===== src/rtl/star_pkg.sv =====
// star_pkg: command bit indices, FSM state encodings and command legality check
package star_pkg;
  localparam int CMD_STEP_FWD  = 3;
  localparam int CMD_STEP_BACK = 2;
  localparam int CMD_ACT_FWD   = 1;
  localparam int CMD_ACT_BACK  = 0;
  typedef enum logic [2:0] {S_IDLE, S_SETUP, S_HIGH, S_LOW, S_FAULT} step_st_e;
  typedef enum logic [1:0] {A_OFF, A_FWD, A_BACK, A_DEAD} act_st_e;
  function automatic logic cmd_illegal(input logic [3:0] c);
    return (c[CMD_STEP_FWD] & c[CMD_STEP_BACK]) | (c[CMD_ACT_FWD] & c[CMD_ACT_BACK]) |
           ((c[CMD_STEP_FWD] | c[CMD_STEP_BACK]) & (c[CMD_ACT_FWD] | c[CMD_ACT_BACK]));
  endfunction
endpackage


===== src/rtl/star_act_bridge.sv =====
// star_act_bridge: actuator H-bridge FSM with dead time after every stop
module star_act_bridge
  import star_pkg::*;
#(
  parameter int ACT_DEADTIME = 1000
) (
  input  logic i_clk,
  input  logic i_rst,
  input  logic fwd,
  input  logic back,
  input  logic kill,
  output logic act_fwd,
  output logic act_back,
  output logic busy
);
  act_st_e st_q, st_d, start;
  logic [31:0] ph_q, ph_d;
  always_comb begin
    start = kill ? A_OFF : (fwd & ~back) ? A_FWD : (back & ~fwd) ? A_BACK : A_OFF;
    st_d = st_q == A_OFF  ? start :
           st_q == A_FWD  ? ((kill | ~fwd)  ? A_DEAD : A_FWD) :
           st_q == A_BACK ? ((kill | ~back) ? A_DEAD : A_BACK) :
           ph_q == ACT_DEADTIME - 1 ? start : A_DEAD;
    ph_d = st_d == st_q ? ph_q + 32'd1 : '0;
  end
  always_ff @(posedge i_clk) begin
    if (i_rst) begin
      st_q     <= A_OFF;
      ph_q     <= '0;
      act_fwd  <= 1'b0;
      act_back <= 1'b0;
      busy     <= 1'b0;
    end else begin
      st_q     <= st_d;
      ph_q     <= ph_d;
      act_fwd  <= st_d == A_FWD;
      act_back <= st_d == A_BACK;
      busy     <= st_d != A_OFF;
    end
  end
endmodule


===== src/rtl/star_motor_driver.sv =====
// star_motor_driver: stepper pulse generator, actuator drive and fault latch for the star mechanism
module star_motor_driver
  import star_pkg::*;
#(
  parameter int STEP_HIGH    = 50,
  parameter int STEP_PERIOD  = 500,
  parameter int DIR_SETUP    = 100,
  parameter int ACT_DEADTIME = 1000,
  parameter int MAX_STEPS    = 4000,
  parameter int CNT_W        = 16
) (
  input  logic             i_clk,
  input  logic             i_rst,
  input  logic [3:0]       i_cmd,
  output logic             o_step,
  output logic             o_dir,
  output logic             o_step_en,
  output logic             o_act_fwd,
  output logic             o_act_back,
  output logic             o_busy,
  output logic             o_fault,
  output logic [CNT_W-1:0] o_step_cnt
);
  step_st_e st_q, st_d;
  logic [31:0] ph_q, ph_d;
  logic [CNT_W-1:0] cnt_q, cnt_d;
  logic dir_q, dir_d, step_busy_q, act_busy;
  logic ill, st_cmd, lim, last_low, kill;
  always_comb begin
    ill      = cmd_illegal(i_cmd);
    st_cmd   = i_cmd[CMD_STEP_FWD] | i_cmd[CMD_STEP_BACK];
    lim      = st_q == S_LOW && cnt_q >= CNT_W'(MAX_STEPS);
    last_low = st_q == S_LOW && ph_q == STEP_PERIOD - STEP_HIGH - 1;
    st_d = st_q == S_FAULT ? (i_cmd == 4'b0 ? S_IDLE : S_FAULT) :
           (ill | lim)     ? S_FAULT :
           st_q == S_IDLE  ? (st_cmd ? S_SETUP : S_IDLE) :
           st_q == S_SETUP ? (ph_q == DIR_SETUP - 1 ? S_HIGH : S_SETUP) :
           st_q == S_HIGH  ? (ph_q == STEP_HIGH - 1 ? S_LOW : S_HIGH) :
           !last_low ? S_LOW : !st_cmd ? S_IDLE :
           i_cmd[CMD_STEP_FWD] == dir_q ? S_HIGH : S_SETUP;
    ph_d  = st_d == st_q ? ph_q + 32'd1 : '0;
    dir_d = st_d == S_FAULT ? 1'b0 :
            (st_d == S_SETUP && st_q != S_SETUP) ? i_cmd[CMD_STEP_FWD] : dir_q;
    cnt_d = st_d == S_SETUP ? '0 :
            (st_q == S_HIGH && st_d == S_LOW && ~&cnt_q) ? cnt_q + CNT_W'(1) : cnt_q;
    kill  = st_d == S_FAULT;
  end
  always_ff @(posedge i_clk) begin
    if (i_rst) begin
      st_q        <= S_IDLE;
      ph_q        <= '0;
      dir_q       <= 1'b0;
      cnt_q       <= '0;
      o_step      <= 1'b0;
      o_step_en   <= 1'b0;
      o_fault     <= 1'b0;
      step_busy_q <= 1'b0;
    end else begin
      st_q        <= st_d;
      ph_q        <= ph_d;
      dir_q       <= dir_d;
      cnt_q       <= cnt_d;
      o_step      <= st_d == S_HIGH;
      o_step_en   <= st_d inside {S_SETUP, S_HIGH, S_LOW};
      o_fault     <= st_d == S_FAULT;
      step_busy_q <= st_d != S_IDLE;
    end
  end
  star_act_bridge #(.ACT_DEADTIME(ACT_DEADTIME)) u_act (
    .i_clk   (i_clk),
    .i_rst   (i_rst),
    .fwd     (i_cmd[CMD_ACT_FWD]),
    .back    (i_cmd[CMD_ACT_BACK]),
    .kill    (kill),
    .act_fwd (o_act_fwd),
    .act_back(o_act_back),
    .busy    (act_busy)
  );
  assign o_dir      = dir_q;
  assign o_step_cnt = cnt_q;
  assign o_busy     = step_busy_q | act_busy;
endmodule


===== config.mk =====
export PLATFORM = asap7
export DESIGN_NAME = star_motor_driver
export DESIGN_NICKNAME = d
export VERILOG_FILES = /design/src/rtl/star_pkg.sv /design/src/rtl/star_act_bridge.sv /design/src/rtl/star_motor_driver.sv
export SDC_FILE = /design/constraint.sdc
export NUM_CORES = 1
export LEC_CHECK = 0
export ABC_AREA = 1
export BUFFER_PORTS_ARGS = -buffer_cell BUFx2_ASAP7_75t_R
export CAP_MARGIN = 20
export CORE_MARGIN = 1.5
export CORE_UTILIZATION = 55
export CORNER = BC
export DETAILED_ROUTE_END_ITERATION = 8
export PLACE_DENSITY = 0.73
export SYNTH_ARGS = -nofsm -noshare
export SYNTH_HDL_FRONTEND = slang
export SYNTH_SLANG_ARGS = --single-unit

===== constraint.sdc =====
# times in ps, capacitances in fF
create_clock -name i_clk -period 770 [get_ports i_clk]
set_input_delay 77 -clock i_clk [delete_from_list [all_inputs] [get_ports i_clk]]
set_output_delay 77 -clock i_clk [all_outputs]
set_load 1 [all_outputs]

===== asap7_excerpts/config.mk =====
# Some lines of asap7/config.mk
# The design's config.mk overrides what is set with ?=.
export DONT_USE_CELLS          = *x1p*_ASAP7* *xp*_ASAP7*
export DONT_USE_CELLS          += SDF* ICG*
export MIN_ROUTING_LAYER       ?= M2
export MIN_CLK_ROUTING_LAYER   ?= M4
export MAX_ROUTING_LAYER       ?= M7

===== asap7_excerpts/tech.lef =====
# Some lines of asap7/lef/asap7_tech_1x_201209.lef
LAYER M1
  TYPE ROUTING ;
  DIRECTION VERTICAL ;
  PITCH 0.036 ;
  WIDTH 0.018 ;
END M1
LAYER M2
  TYPE ROUTING ;
  DIRECTION HORIZONTAL ;
  WIDTH 0.018 ;
  PITCH 0.045 0.036 ;
END M2
LAYER M3
  TYPE ROUTING ;
  DIRECTION VERTICAL ;
  PITCH 0.036 ;
  WIDTH 0.018 ;
END M3
LAYER M4
  TYPE ROUTING ;
  DIRECTION HORIZONTAL ;
  PITCH 0.048 ;
  WIDTH 0.024 ;
END M4
LAYER M5
  TYPE ROUTING ;
  DIRECTION VERTICAL ;
  PITCH 0.048 ;
  WIDTH 0.024 ;
END M5
LAYER M6
  TYPE ROUTING ;
  DIRECTION HORIZONTAL ;
  PITCH 0.064 ;
  WIDTH 0.032 ;
END M6
LAYER M7
  TYPE ROUTING ;
  DIRECTION VERTICAL ;
  PITCH 0.064 ;
  WIDTH 0.032 ;
  TYPE ROUTING ;
  DIRECTION VERTICAL ;
END M7
# Some lines of asap7/lef/asap7sc7p5t_28_R_1x_220121a.lef
SITE asap7sc7p5t
  CLASS CORE ;
  SIZE 0.054 BY 0.270 ;
END asap7sc7p5t

===== asap7_excerpts/setRC.tcl =====
# Some lines of asap7/setRC.tcl
# kohm/um and fF/um, for estimates until the routed wires are extracted.
set_layer_rc -layer M2 -resistance 4.62311E-02 -capacitance 1.84542E-01
set_layer_rc -layer M3 -resistance 3.63251E-02 -capacitance 1.53955E-01
set_layer_rc -layer M4 -resistance 2.03083E-02 -capacitance 1.89434E-01
set_layer_rc -layer M5 -resistance 1.93005E-02 -capacitance 1.71593E-01
set_layer_rc -layer M6 -resistance 1.18619E-02 -capacitance 1.76146E-01
set_layer_rc -layer M7 -resistance 1.25311E-02 -capacitance 1.47030E-01
set_wire_rc -signal -resistance 3.23151E-02 -capacitance 1.73323E-01
set_wire_rc -clock -resistance 5.13971E-02 -capacitance 1.44549E-01

===== asap7_excerpts/cells.lib =====
/* Parts of the Liberty data used for synthesis and timing (excerpt, values as in the source). It
   holds, for a selection of cell families, the type with the most total area after synthesis of run
   1. Some cells of the worst setup path after synthesis of run 1 are included. Some of that path's
   arcs have their delay table, in full. Of an arc's conditions, only those that set its delay on
   the path are kept. All files have the units and conditions of the first. Other cells, attributes
   and tables are omitted. */
/* asap7/lib/NLDM/asap7sc7p5t_INVBUF_RVT_FF_nldm_220122.lib.gz */
library (asap7sc7p5t_INVBUF_RVT_FF_nldm_211120) {
  delay_model : table_lookup;
  capacitive_load_unit (1,ff);
  leakage_power_unit : "1pW";
  time_unit : "1ps";
  voltage_unit : "1V";
  input_threshold_pct_fall : 50;
  input_threshold_pct_rise : 50;
  nom_temperature : 0;
  nom_voltage : 0.77;
  output_threshold_pct_fall : 50;
  output_threshold_pct_rise : 50;
  slew_lower_threshold_pct_fall : 10;
  slew_lower_threshold_pct_rise : 10;
  slew_upper_threshold_pct_fall : 90;
  slew_upper_threshold_pct_rise : 90;
  operating_conditions (PVT_0P77V_0C) {
    process : 1;
    temperature : 0;
    voltage : 0.77;
  }
  lu_table_template (delay_template_7x7_x1) {
    variable_1 : input_net_transition;
    variable_2 : total_output_net_capacitance;
  }
  cell (BUFx12f_ASAP7_75t_R) {
    area : 0.26244;
    pin (Y) {
      direction : output;
      function : "A";
      max_capacitance : 368.64;
      timing () {
        related_pin : "A";
        timing_sense : positive_unate;
        timing_type : combinational;
        cell_fall (delay_template_7x7_x1) {
          index_1 ("5, 10, 20, 40, 80, 160, 320");
          index_2 ("5.76, 11.52, 23.04, 46.08, 92.16, 184.32, 368.64");
          values ( \
            "12.252, 13.9989, 16.9135, 22.1278, 31.9075, 51.2091, 89.6831", \
            "13.8548, 15.603, 18.5397, 23.7199, 33.5404, 52.8436, 91.3182", \
            "16.8647, 18.6264, 21.5805, 26.7748, 36.5894, 55.8234, 94.3049", \
            "21.2243, 23.0763, 26.1282, 31.413, 41.3017, 60.529, 99.0054", \
            "27.3667, 29.3252, 32.5475, 37.9913, 47.9343, 67.343, 105.668", \
            "35.987, 38.1467, 41.6004, 47.2449, 57.2506, 76.5994, 115.15", \
            "48.4865, 50.9096, 54.6943, 60.816, 71.0482, 90.4158, 128.824" \
          );
        }
      }
    }
    pin (A) {
      direction : input;
      capacitance : 2.60175;
    }
  }
  cell (INVx1_ASAP7_75t_R) {
    area : 0.04374;
    leakage_power () {
      value : 32.6162;
    }
    pin (Y) {
      direction : output;
      function : "!A";
      max_capacitance : 46.08;
    }
    pin (A) {
      direction : input;
      capacitance : 0.683716;
    }
  }
}
/* asap7/lib/NLDM/asap7sc7p5t_OA_RVT_FF_nldm_211120.lib.gz */
library (asap7sc7p5t_OA_RVT_FF_nldm_211120) {
  lu_table_template (delay_template_7x7_x1) {
    variable_1 : input_net_transition;
    variable_2 : total_output_net_capacitance;
  }
  cell (OAI21x1_ASAP7_75t_R) {
    area : 0.11664;
    pin (Y) {
      direction : output;
      function : "(!A1 * !A2) + (!B)";
      max_capacitance : 46.08;
      timing () {
        related_pin : "B";
        timing_sense : negative_unate;
        timing_type : combinational;
        when : "(!A1 * A2)";
        cell_fall (delay_template_7x7_x1) {
          index_1 ("5, 10, 20, 40, 80, 160, 320");
          index_2 ("0.72, 1.44, 2.88, 5.76, 11.52, 23.04, 46.08");
          values ( \
            "6.41503, 7.94793, 10.8912, 16.7177, 28.2227, 51.147, 97.0031", \
            "7.78411, 9.36725, 12.2977, 18.1639, 29.6751, 52.5956, 98.4508", \
            "9.66994, 11.7389, 15.2334, 21.1872, 32.652, 55.5896, 101.466", \
            "12.1052, 14.8063, 19.3571, 26.8192, 38.8282, 61.7045, 107.501", \
            "15.1958, 18.5703, 24.6103, 34.2527, 49.8587, 74.4561, 119.809", \
            "19.0765, 23.6156, 31.3625, 44.044, 64.2325, 95.8091, 145.462", \
            "23.9002, 29.6323, 39.6863, 56.1053, 82.5741, 124.173, 187.561" \
          );
        }
      }
    }
    pin (A1) {
      direction : input;
      capacitance : 1.23921;
    }
    pin (A2) {
      direction : input;
      capacitance : 1.07892;
    }
    pin (B) {
      direction : input;
      capacitance : 1.37889;
    }
  }
}
/* asap7/lib/NLDM/asap7sc7p5t_SIMPLE_RVT_FF_nldm_211120.lib.gz */
library (asap7sc7p5t_SIMPLE_RVT_FF_nldm_250407) {
  lu_table_template (delay_template_7x7) {
    variable_1 : input_net_transition;
    variable_2 : total_output_net_capacitance;
  }
  cell (NAND2x1_ASAP7_75t_R) {
    area : 0.08748;
    cell_leakage_power : 73.0228;
    leakage_power () {
      value : 73.0228;
    }
    pin (Y) {
      direction : output;
      function : "(!A) + (!B)";
      max_capacitance : 46.08;
    }
    pin (A) {
      direction : input;
      capacitance : 1.07898;
    }
    pin (B) {
      direction : input;
      capacitance : 1.08055;
    }
  }
  cell (NOR3x1_ASAP7_75t_R) {
    area : 0.16038;
    cell_leakage_power : 48.4867;
    leakage_power () {
      value : 48.4867;
    }
    pin (Y) {
      direction : output;
      function : "(!A * !B * !C)";
      max_capacitance : 46.08;
    }
    pin (A) {
      direction : input;
      capacitance : 1.43523;
    }
    pin (B) {
      direction : input;
      capacitance : 1.39649;
    }
    pin (C) {
      direction : input;
      capacitance : 1.3572;
    }
  }
  cell (XOR2x2_ASAP7_75t_R) {
    area : 0.16038;
    cell_leakage_power : 157.72;
    leakage_power () {
      value : 157.72;
    }
    pin (Y) {
      direction : output;
      function : "(A * !B) + (!A * B)";
      max_capacitance : 92.16;
      timing () {
        related_pin : "A";
        timing_sense : non_unate;
        timing_type : combinational;
        cell_rise (delay_template_7x7) {
          index_1 ("5, 10, 20, 40, 80, 160, 320");
          index_2 ("1.44, 2.88, 5.76, 11.52, 23.04, 46.08, 92.16");
          values ( \
            "23.4709, 26.0977, 30.5693, 38.6187, 54.0005, 84.4399, 145.205", \
            "24.9618, 27.5928, 32.0635, 40.1134, 55.4939, 85.9426, 146.701", \
            "27.5547, 30.1879, 34.6614, 42.7134, 58.1006, 88.5449, 149.304", \
            "31.3886, 34.001, 38.463, 46.5056, 61.9142, 92.3565, 153.093", \
            "37.0121, 39.6316, 44.0942, 52.1406, 67.5065, 97.9539, 158.701", \
            "45.4209, 48.0438, 52.5235, 60.5976, 75.9754, 106.402, 167.142", \
            "58.165, 60.816, 65.3113, 73.4073, 88.825, 119.302, 180.009" \
          );
        }
      }
    }
    pin (A) {
      direction : input;
      capacitance : 0.995826;
    }
    pin (B) {
      direction : input;
      capacitance : 1.08174;
    }
  }
}
/* asap7/lib/NLDM/asap7sc7p5t_SEQ_RVT_FF_nldm_220123.lib */
library (asap7sc7p5t_SEQ_RVT_FF_nldm_220123) {
  cell (DFFHQNx1_ASAP7_75t_R) {
    area : 0.2916;
    leakage_power () {
      value : 150.698;
    }
    pin (QN) {
      direction : output;
      function : "IQN";
      max_capacitance : 46.08;
    }
    pin (CLK) {
      direction : input;
      capacitance : 0.52201;
    }
    pin (D) {
      direction : input;
      capacitance : 0.62135;
    }
    ff (IQN,IQNN) {
      clocked_on : "CLK";
      next_state : "!D";
    }
  }
}

**Yosys cells after proc, flatten, opt, wreduce, memory -nomap -nowiden**

Index checks and enable logic that the tools add are counted.

- Add/subtract/negate cells: 3
- Multiply operators: 0
- Div/mod/pow operators: 0
- Magnitude comparators: 1
- Equality and inequality tests: 20
- Shift operators: 0
- Multiplexer cells: 21
- Bitwise operators: 17
- Reductions and logical operators: 17

Operator list:

| cell | count |
|---|---|
| $add 32x1->32 const B | 2 |
| $eq 32x10->1 const B | 1 |
| $eq 32x6->1 const B | 1 |
| $eq 32x7->1 const B | 1 |
| $eq 32x9->1 const B | 1 |
| $mux 2 | 15 |
| $add 16x1->16 const B | 1 |
| $ge 16x12->1 const B | 1 |
| $reduce_and 16->1 | 1 |
| $eq 3x2->1 const B | 4 |
| $mux 3 | 3 |
| $or 1x1->1 | 8 |
| $reduce_or 2->1 | 4 |
| $eq 3x1->1 const B | 2 |
| $eq 3x3->1 const B | 2 |
| $reduce_bool 3->1 | 2 |
| $and 1x1->1 | 5 |
| $logic_and 1x1->1 | 5 |
| $eq 2x1->1 const B | 2 |
| $eq 2x2->1 const B | 2 |
| $logic_not 4->1 | 1 |
| $not 1->1 | 4 |
| $eq 3x3->1 | 1 |
| $logic_not 3->1 | 1 |
| other kinds (7) | 9 |

- Flip-flop bits (word level): 93
- Latch bits: 0
- Memory bits (writable): 0
- ROM bits: 0
- Word-level logic and storage cells: 92
- Memories kept: 0

**Logic depth before layout (Yosys ltp)**

Gate-level depths: netlist of run 1.

- Depth in word-level cells: 18
- Gate-level depth with buffers: 14
- Mapped depth without buffers: 13

**By module**

Synthesis of run 1 repeated with hierarchy kept, for this count alone.

- Cell total of the unflattened synthesis: 687
- Area total of the unflattened synthesis: 89.973 µm²

By module, submodules not included:

| module | instances | cells an instance | area an instance (µm²) |
|---|---|---|---|
| star_motor_driver | 1 | 414 | 52.313 |
| star_act_bridge | 1 | 273 | 37.660 |

**Least setup slack after synthesis of run 1**

Ideal clock, no wire load.

- Kind: input -> register
- Start: input i_cmd[3]
- End: register ph_q[21]
- Arrival time: 263.4 ps
- Path slack: 491.8 ps
- Cell stages on the path: 10
- Path through: NOR2x1 -> AOI22x1 -> AOI21x1 -> AOI21x1 -> XOR2x2 -> NAND2x1 -> AOI21x1 -> OAI21x1 -> BUFx12f -> NOR3x2

- Cells in the longest elaborated chain, start to end: 12

Ends and longest elaborated chain:

| what | RTL line | text |
|---|---|---|
| start, declared | star_motor_driver.sv:14 | `input logic [3:0] i_cmd,` |
| $eq 1x1->1 | star_motor_driver.sv:40 | `i_cmd[CMD_STEP_FWD] == dir_q ? S_HIGH : S_SETUP;` |
| $mux 2 | star_motor_driver.sv:40 |  |
| $mux 2 (2 in a row) | star_motor_driver.sv:39 | `!last_low ? S_LOW : !st_cmd ? S_IDLE :` |
| $mux 2 | star_motor_driver.sv:38 | `st_q == S_HIGH ? (ph_q == STEP_HIGH - 1 ? S_LOW : S_HIGH) :` |
| $mux 2 | star_motor_driver.sv:37 | `st_q == S_SETUP ? (ph_q == DIR_SETUP - 1 ? S_HIGH : S_SETUP) :` |
| $mux 2 | star_motor_driver.sv:36 | `st_q == S_IDLE ? (st_cmd ? S_SETUP : S_IDLE) :` |
| $mux 3 | star_motor_driver.sv:35 | `(ill \| lim) ? S_FAULT :` |
| $mux 3 (*) | star_motor_driver.sv:34 | `st_d = st_q == S_FAULT ? (i_cmd == 4'b0 ? S_IDLE : S_FAULT) :` |
| $eq 3x3->1 (*) | star_motor_driver.sv:41 | `ph_d = st_d == st_q ? ph_q + 32'd1 : '0;` |
| $not 1->1 (no line) (*) | -- |  |
| $reduce_or 2->1 (no line) (*) | -- |  |
| end signal, assigned | star_motor_driver.sv:60 | `ph_q <= ph_d;` |
| end, declared | star_motor_driver.sv:25 | `logic [31:0] ph_q, ph_d;` |

Every way passes the cells marked *; elsewhere a longest branch is shown, timed or not.
A chain may end at the register's enable or synchronous reset.

**Worst setup path in the final report of run 1**

- Start: register st_q[0]
- End: register cnt_q[7], in the netlist o_step_cnt[7]

- Cells in the longest elaborated chain, start to end: 11

Ends and longest elaborated chain:

| what | RTL line | text |
|---|---|---|
| start, declared | star_motor_driver.sv:24 | `step_st_e st_q, st_d;` |
| start signal, assigned | star_motor_driver.sv:59 | `st_q <= st_d;` |
| $eq 3x2->1 | star_motor_driver.sv:32, star_motor_driver.sv:33 |  |
| $logic_and 1x1->1 | star_motor_driver.sv:33 | `last_low = st_q == S_LOW && ph_q == STEP_PERIOD - STEP_HIGH - 1;` |
| $mux 2 | star_motor_driver.sv:39 |  |
| $mux 2 | star_motor_driver.sv:38 |  |
| $mux 2 | star_motor_driver.sv:37 |  |
| $mux 2 | star_motor_driver.sv:36 |  |
| $mux 3 | star_motor_driver.sv:35 |  |
| $mux 3 | star_motor_driver.sv:34 |  |
| $eq 3x2->1 | star_motor_driver.sv:45 | `(st_q == S_HIGH && st_d == S_LOW && ~&cnt_q) ? cnt_q + CNT_W'(1) : cnt_q;` |
| $logic_and 1x1->1 (2 in a row) | star_motor_driver.sv:45 |  |
| end signal, assigned | star_motor_driver.sv:62 | `cnt_q <= cnt_d;` |
| end, declared | star_motor_driver.sv:26 | `logic [CNT_W-1:0] cnt_q, cnt_d;` |

Parallel ways exist; a longest one is shown, timed or not.

**Use of the excerpt's cells after synthesis of run 1**

Instances and area:

| cell | count | total area (µm²) |
|---|---|---|
| DFFHQNx1 | 92 | 26.827 |
| NOR3x1 | 55 | 8.821 |
| XOR2x2 | 50 | 8.019 |
| NAND2x1 | 71 | 6.211 |
| INVx1 | 84 | 3.674 |
| OAI21x1 | 17 | 1.983 |
| BUFx12f | 6 | 1.575 |
| other types (24) | 290 | 33.549 |
| total | 665 | 90.658 |

**Cell delays on the worst setup path before layout of run 1**

Ideal clock, no wire load.

- Kind: input -> register
- Arrival at the input port: 77.0 ps

Arc by arc:

| cell | timing arc | transitions | input transition (ps) | load capacitance (fF) | arc delay (ps) |
|---|---|---|---|---|---|
| NOR2x1 | A->Y | rise->fall | 0.0 | 4.14 | 13.6 |
| AOI22x1 | B1->Y | fall->rise | 24.3 | 1.24 | 14.9 |
| AOI21x1 | B->Y | rise->fall | 17.5 | 3.89 | 14.8 |
| AOI21x1 | A2->Y | fall->rise | 23.6 | 6.26 | 26.2 |
| XOR2x2 | A->Y | rise->rise | 42.2 | 1.08 | 31.0 |
| NAND2x1 | B->Y | rise->fall | 8.5 | 1.24 | 7.1 |
| AOI21x1 | B->Y | fall->rise | 11.4 | 1.38 | 11.2 |
| OAI21x1 | B->Y | rise->fall | 16.7 | 10.65 | 29.9 |
| BUFx12f | A->Y | fall->fall | 51.5 | 28.90 | 29.3 |
| NOR3x2 | A->Y | fall->rise | 19.2 | 0.62 | 8.2 |

- Arrival time: 263.4 ps
- Data required time: 755.2 ps
- Path slack: 491.8 ps

==> results of run 1 <==
==> cells by family (layout without fill, tap and decap cells) <==
group           count (synthesis)  in the layout  synth area share
compound gates                 74             74            0.0880
simple gates                  321            321             0.423
xor+xnor                       63             63             0.111
flops                          92             92             0.296
buf+inv                       115            136            0.0812
==> placed cells by master, fill, tap and decap left out, types with 2 or more instances in the layout <==
master and instances:
BUFx4 9, NAND2x1 71, OR4x1 14, NOR3x2 15
BUFx2 29, AND3x1 19, NOR3x1 55, AND4x1 10
BUFx12 2, NAND3x1 32, XOR2x2 50, OR2x2 4
NAND2x2 5, OAI21x1 17, INVx1 84, XNOR2x2 13
NOR2x2 4, BUFx3 2, AO21x1 23, AOI21x1 27
AND2x2 15, OA21x2 5, DFFHQNx1 92, NOR2x1 75
INVx2 5
==> layout make-up <==
cell class	count	area (um2)
flip-flops and latches	92	26.8
multi-input cells	458	56.5
clock inverters	3	0.787
well taps	94	2.74
repair buffers	30	2.22
fillers	801	67.4
inverters	90	4.05
clock buffers	13	1.90
==> metal layers <==
layer  up-vias  GRT usage  wire, um  part of all wire
M1        2151          -         -                 -
M2        2911      0.158       582              0.44
M3         150      0.133       642              0.49
M4          20     0.0143        62             0.047
M5           0     0.0176        22             0.017
M6           0          0         0                 0
M7           -          0         0                 0
==> worst min path at each step <==
| stage | start | endpoint | slack, ps |
|---|---|---|---|
| final | i_rst | step_busy_q | 41 |
| after floorplan | o_step_cnt[2] | o_step_cnt[2] | 44 |
| after CTS | i_rst | step_busy_q | 39 |
| after global routing | i_rst | step_busy_q | 38 |
| after global placement | o_step_cnt[2] | o_step_cnt[2] | 45 |
| after detailed placement | o_step_cnt[2] | o_step_cnt[2] | 46 |
==> stage by stage <==
stage                     cells  cell area [um2]  setup slack [ps]
after floorplan             665             90.7               492
after global routing        780             95.0               424
final                       780             95.0               436
after detailed placement    764             92.3               409
after global placement      764             92.3               417
after CTS                   780             95.0               441
==> state kept, by name, indices dropped and copies added, names as in the netlist <==
signal	cells
u_act.ph_q	32
u_act.st_q	2
u_act.act_back	1
o_fault	1
o_dir	1
o_step_cnt	16
u_act.act_fwd	1
u_act.busy	1
ph_q	32
o_step	1
st_q	2
step_busy_q	1
o_step_en	1
==> power by group through the flow <==
| stage | Clock (mW) | Sequential (mW) | Combinational, mW |
|---|---|---|---|
| 6_report | 0.137 | 0.189 | 0.0668 |
| 4_1_cts | 0.139 | 0.189 | 0.0676 |
| 2_1_floorplan | 0 | 0.196 | 0.0727 |
| 3_5_place_dp | 0 | 0.197 | 0.0675 |
| 5_1_grt | 0.144 | 0.189 | 0.0701 |
| 3_3_place_gp | 0 | 0.197 | 0.0669 |
==> worst max-delay path, delay by kind of cell, from the launching register on <==
| kind | cells | cell delay, ps |
|---|---|---|
| simple gates | 8 | 193 |
| compound gates | 2 | 52 |
| flops | 1 | 47 |
| buf+inv | 1 | 13 |
==> qor.yml, run 1 <==
routing:
  drtPass1Iterations: 2
  via_count: 5232
  wl_mm: 1.31
  ant_nets: 0
  drt_iter0_drc: 88
  viasPerCell: 6.71
  drc: 0
  wl_per_cell_um: 1.68
global_route:
  grt.total_usage: 0.0666
  overflow: 0
  grt_pass1_wl_mm: 2.25
  grt_max_degree: 33
  grt_pass1_vias: 5028
worst_setup_path:
  critPathArrivalTime_ps: 371
  crit_path_cell_trace: "INVx2 > NAND2x2 > NOR2x1 > AND3x1 > NAND3x1 > NOR2x2 > NOR2x1 > NAND2x1 > NOR2x1 > AO21x1 > AOI21x1"
  cp-start-kind: "flop"
  rr_endpoint: "o_step_cnt[7]"
  end_kind: "flop"
  crit-reg2reg-launch: "st_q[0]"
  cpMostUsedCell: "NOR2x1"
  rrSetupSlack_ps: 436
  crit_end: "o_step_cnt[7]"
  max_stage_delay_ps: 86
  cp_slowest_cell: "NOR2x1"
  setup.worst_path.class: "reg2reg"
  reg2reg_depth: 11
  cp_data_required_time_ps: 807
  cp_max_fo: 31
  cp-startpoint: "st_q[0]"
cts:
  insertion_delay_ps: 50
  clock_sinks: 92
  root_buffer: "BUFx4"
  ctsLongestPathBuffers: 2
  ctsHoldBuffers: 0
  h-tree-depth: 3
  cts_resized: 0
  clk_pin_slew_worst_paths_ps: 23
  cts_setup_buffers: 0
  cts_tree: "built"
  numCtsBuffers: 9
synth:
  syn_nets: 671
  synth_cells: 665
  postSynthAreaPerCell_um2: 0.136
  synthTopCellsByArea: "DFFHQNx1 30%, NOR3x1 9.7%, XOR2x2 8.8%"
  synth-seq-cells: 92
  post-synth-top-count-cell: "DFFHQNx1"
  synth.distinct_cells: 31
  synth_top_area_cell: "DFFHQNx1"
  seq_area_frac_synth: 0.296
  synth_top_area_frac: 0.296
  async_flop_share: 0
  synth_flop_cell: "DFFHQNx1"
  synthTopCellsByCount: "92 x DFFHQNx1, 84 x INVx1, 75 x NOR2x1"
  syn_area_um2: 90.7
  yosysWarnings: 1
sta:
  fin_crit_sh: 0.434
  hold_viol: 0
  slew_headroom: 0.294
  final-max-slew-violation-count: 0
  tns_ps: 0
  rsz0062_at_grt: "no"
  tightest_slew_ps: 226
  worst_hold_slack_ps: 40.7
  finClkSkew_ps: 4.26
  finalCriticalPeriod_ps: 334
  setup_viol: 0
  fmax_mhz: 2990
power_and_ir_drop:
  power_frac_clock: 0.349
  power_uw: 393
  p_sw_frac: 0.319
  seqPwrFrac: 0.481
  p_leak_nw: 54.8
  irDropWorstVdd_mv: 2.27
  intPower_uw: 268
  p_per_area_nw_per_um2: 4140
  pwr-share-comb: 0.170
  p_sw_uw: 125
floorplanning:
  dieArea_um2: 251
  dieHeight_um: 15.8
  fp-row-count: 47
  fp.dieW_um: 15.8
  core-area_um2: 162
  start_util: 0.558
  ios: 29
placement:
  hpwl_um: 971
  gp_congestion: 0.546
  io_buffers: 28
flow_run:
  maxCapViolations: 0
hold_path:
  whs_path_depth: 2
  hp-class: "in2reg"
final_layout:
  drive_above_1_share: 0.238
  finalNetCount: 687
  final_util: 0.585
  n_antenna_cell: 0
  area_growth_pct: 4.78
outcome:
  status: "complete, no violations"
Note: power is estimated with default switching activity, not from simulation.
==> run 2, diff against run 1 <==
- PLACE_DENSITY: 0.73 -> 0.76
- clock period: 770 -> 270 ps (I/O delays scaled with it)
==> qor.yml, run 2 (synthesized netlist as in run 1, its figures left out) <==
routing:
  wl_m2_um: 561  # was 582 um
  via_count: 5253  # was 5232
  ant_nets: 0  # unchanged
  drt_iter0_drc: 83  # was 88
  drc: 0  # unchanged
  drtPass1Iterations: 4  # was 2
  wl_m4_um: 77  # was 62 um
  wl_per_cell_um: 1.64  # was 1.68 um
  wl_mm: 1.33  # was 1.31 mm
  wl_m3_um: 674  # was 642 um
  viasPerCell: 6.47  # was 6.71
global_route:
  grt.total_usage: 0.0678  # was 0.0666
  grt_pass1_wl_mm: 2.28  # was 2.25 mm
  grt_max_degree: 32  # was 33
  grt_pass1_vias: 5245  # was 5028
  overflow: 0  # unchanged
final_layout:
  area_growth_pct: 7.61  # was 4.78%
  final_cells: 812  # was 780
  finalNetCount: 719  # was 687
  final_util: 0.601  # was 0.585
  n_antenna_cell: 0  # unchanged
  drive_above_1_share: 0.272  # was 0.238
  nFillCells: 817  # was 801
  final_cell_mix: "92 x DFFHQNx1, 84 x INVx1, 75 x NOR2x1"  # unchanged
  layout_commonest_cell: "DFFHQNx1"  # unchanged
worst_setup_path:
  cpLargestDelayFamily: "compound AO/OA/AOI/OAI gates"  # was simple AND/OR/NAND/NOR gates
  critPathArrivalTime_ps: 298  # was 371 ps
  cp_data_required_time_ps: 307  # was 807 ps
  cp_slowest_cell: "DFFHQNx1"  # was NOR2x1
  setup.worst_path.class: "reg2reg"  # unchanged
  cp_max_fo: 23  # was 31
  max_stage_delay_ps: 47  # was 86 ps
  end_kind: "flop"  # unchanged
  path_buf_inv: 2  # was 1
  cpMostUsedCell: "AOI21x1"  # was NOR2x1
  cp-start-kind: "flop"  # unchanged
  crit_path_cell_trace: "INVx2 > NAND2x2 > NOR2x2 > AOI21x1 > AOI21x1 > XOR2x2 > NAND2x1 > AOI21x1 > OAI21x1 > BUFx6f > NOR3x1"  # was INVx2 > NAND2x2 > NOR2x1 > AND3x1 > NAND3x1 > NOR2x2 > NOR2x1 > NAND2x1 > NOR2x1 > AO21x1 > AOI21x1
floorplanning:
  fp-row-count: 47  # unchanged
  dieArea_um2: 251  # unchanged
  start_util: 0.558  # unchanged
  fp.dieW_um: 15.8  # unchanged
  ios: 29  # unchanged
  dieHeight_um: 15.8  # unchanged
  core-area_um2: 162  # unchanged
cts:
  clk_pin_slew_worst_paths_ps: 22  # was 23 ps
  h-tree-depth: 3  # unchanged
  ctsLongestPathBuffers: 2  # unchanged
  root_buffer: "BUFx4"  # unchanged
  insertion_delay_ps: 50  # about the same
  numCtsBuffers: 9  # unchanged
  cts_tree: "built"  # unchanged
  clock_sinks: 92  # unchanged
sta:
  finalCriticalPeriod_ps: 261  # was 334 ps
  setup_viol: 0  # unchanged
  final-max-slew-violation-count: 0  # unchanged
  finClkSkew_ps: 4.18  # was 4.26 ps
  fmax_mhz: 3830  # was 2990 MHz
  fin_crit_sh: 0.967  # was 0.434
  tightest_slew_ps: 67.8  # was 226 ps
  tns_ps: 0  # unchanged
  setup_ws_ps: 8.89  # was 436 ps
  hold_viol: 0  # unchanged
  slew_headroom: 0.788  # was 0.294
placement:
  post-place-ws_ps: 9.93  # was 409 ps
  io_buffers: 28  # unchanged
  hpwl_mm: 1.01  # was 971 um
  gp_congestion: 0.570  # was 0.546
  dp_cells: 791  # was 764
flow_run:
  maxCapViolations: 0  # unchanged
power_and_ir_drop:
  irDropWorstVdd_mv: 3.64  # was 2.27 mV
  p_leak_nw: 58.5  # was 54.8 nW
  p_per_area_nw_per_um2: 11300  # was 4140 nW/um2
hold_path:
  hp-class: "in2reg"  # unchanged
outcome:
  status: "complete, no violations"  # unchanged
## run 2: changes by cell type in the layout (fill, tap and decap cells not counted), sizes merged
cell and change:
BUF +30, INV +3, CKINVDC -1
## run 2: cell type report
type / count / area (um2) / area share
flip-flops and latches: 92 / 26.8 / 0.275
multi-input cells: 458 / 56.5 / 0.579
clock buffers: 11 / 1.43 / 0.0146
repair buffers: 62 / 5.34 / 0.0547
inverters: 90 / 4.05 / 0.0415
well taps: 94 / 2.74 / 0.0281
clock inverters: 5 / 0.700 / 0.00717
## run 2: worst reg2reg max path, stage delays in order, from the launching register on
cell,delay (ps)
DFFHQNx1,47
INVx2,14
NAND2x2,11
NOR2x2,14
AOI21x1,19
AOI21x1,27
XOR2x2,32
NAND2x1,8
AOI21x1,12
OAI21x1,14
BUFx6f,26
NOR3x1,26
## run 2: report_power, final
group	leakage, nW	internal, mW	switching (mW)
Combinational	41.8	0.0584	0.154
Sequential	15.1	0.527	0.0121
Clock	1.57	0.149	0.198
## run 2: timing repair
action | CTS | global route
hold endpoints to repair | 5 | 1
endpoints found under the setup margin | 0 | 4
setup buffers | 0 | 1
resized for setup | 0 | 2
hold buffers | 3 | 1
## run 2: worst paths after layout
kind,start,to,depth (start not counted),slack [ps]
worst max-delay path,st_q[0],ph_q[7],11,9
worst min-delay path,i_cmd[3],o_dir,4,11
worst max register to register,st_q[0],ph_q[7],11,9
worst min register to register,o_step_cnt[2],o_step_cnt[2],2,46
## run 2: layer usage
layer,up-vias,GRT usage,part of all wire
M6,0,0,0
M7,-,0,0
M2,2855,0.156,0.42
M5,0,0.0158,0.013
M3,161,0.139,0.51
M1,2217,-,-
M4,20,0.0173,0.058
## run 2: stage by stage
step	cell area [um2]	hold slack, ps	power [mW]
global placement	95.0	43.6	0.770
global route	97.6	9.41	1.13
detailed placement	95.0	43.6	0.772
CTS	97.4	0.872	1.10
floorplan	90.7	31.4	0.767
finish	97.6	10.9	1.10
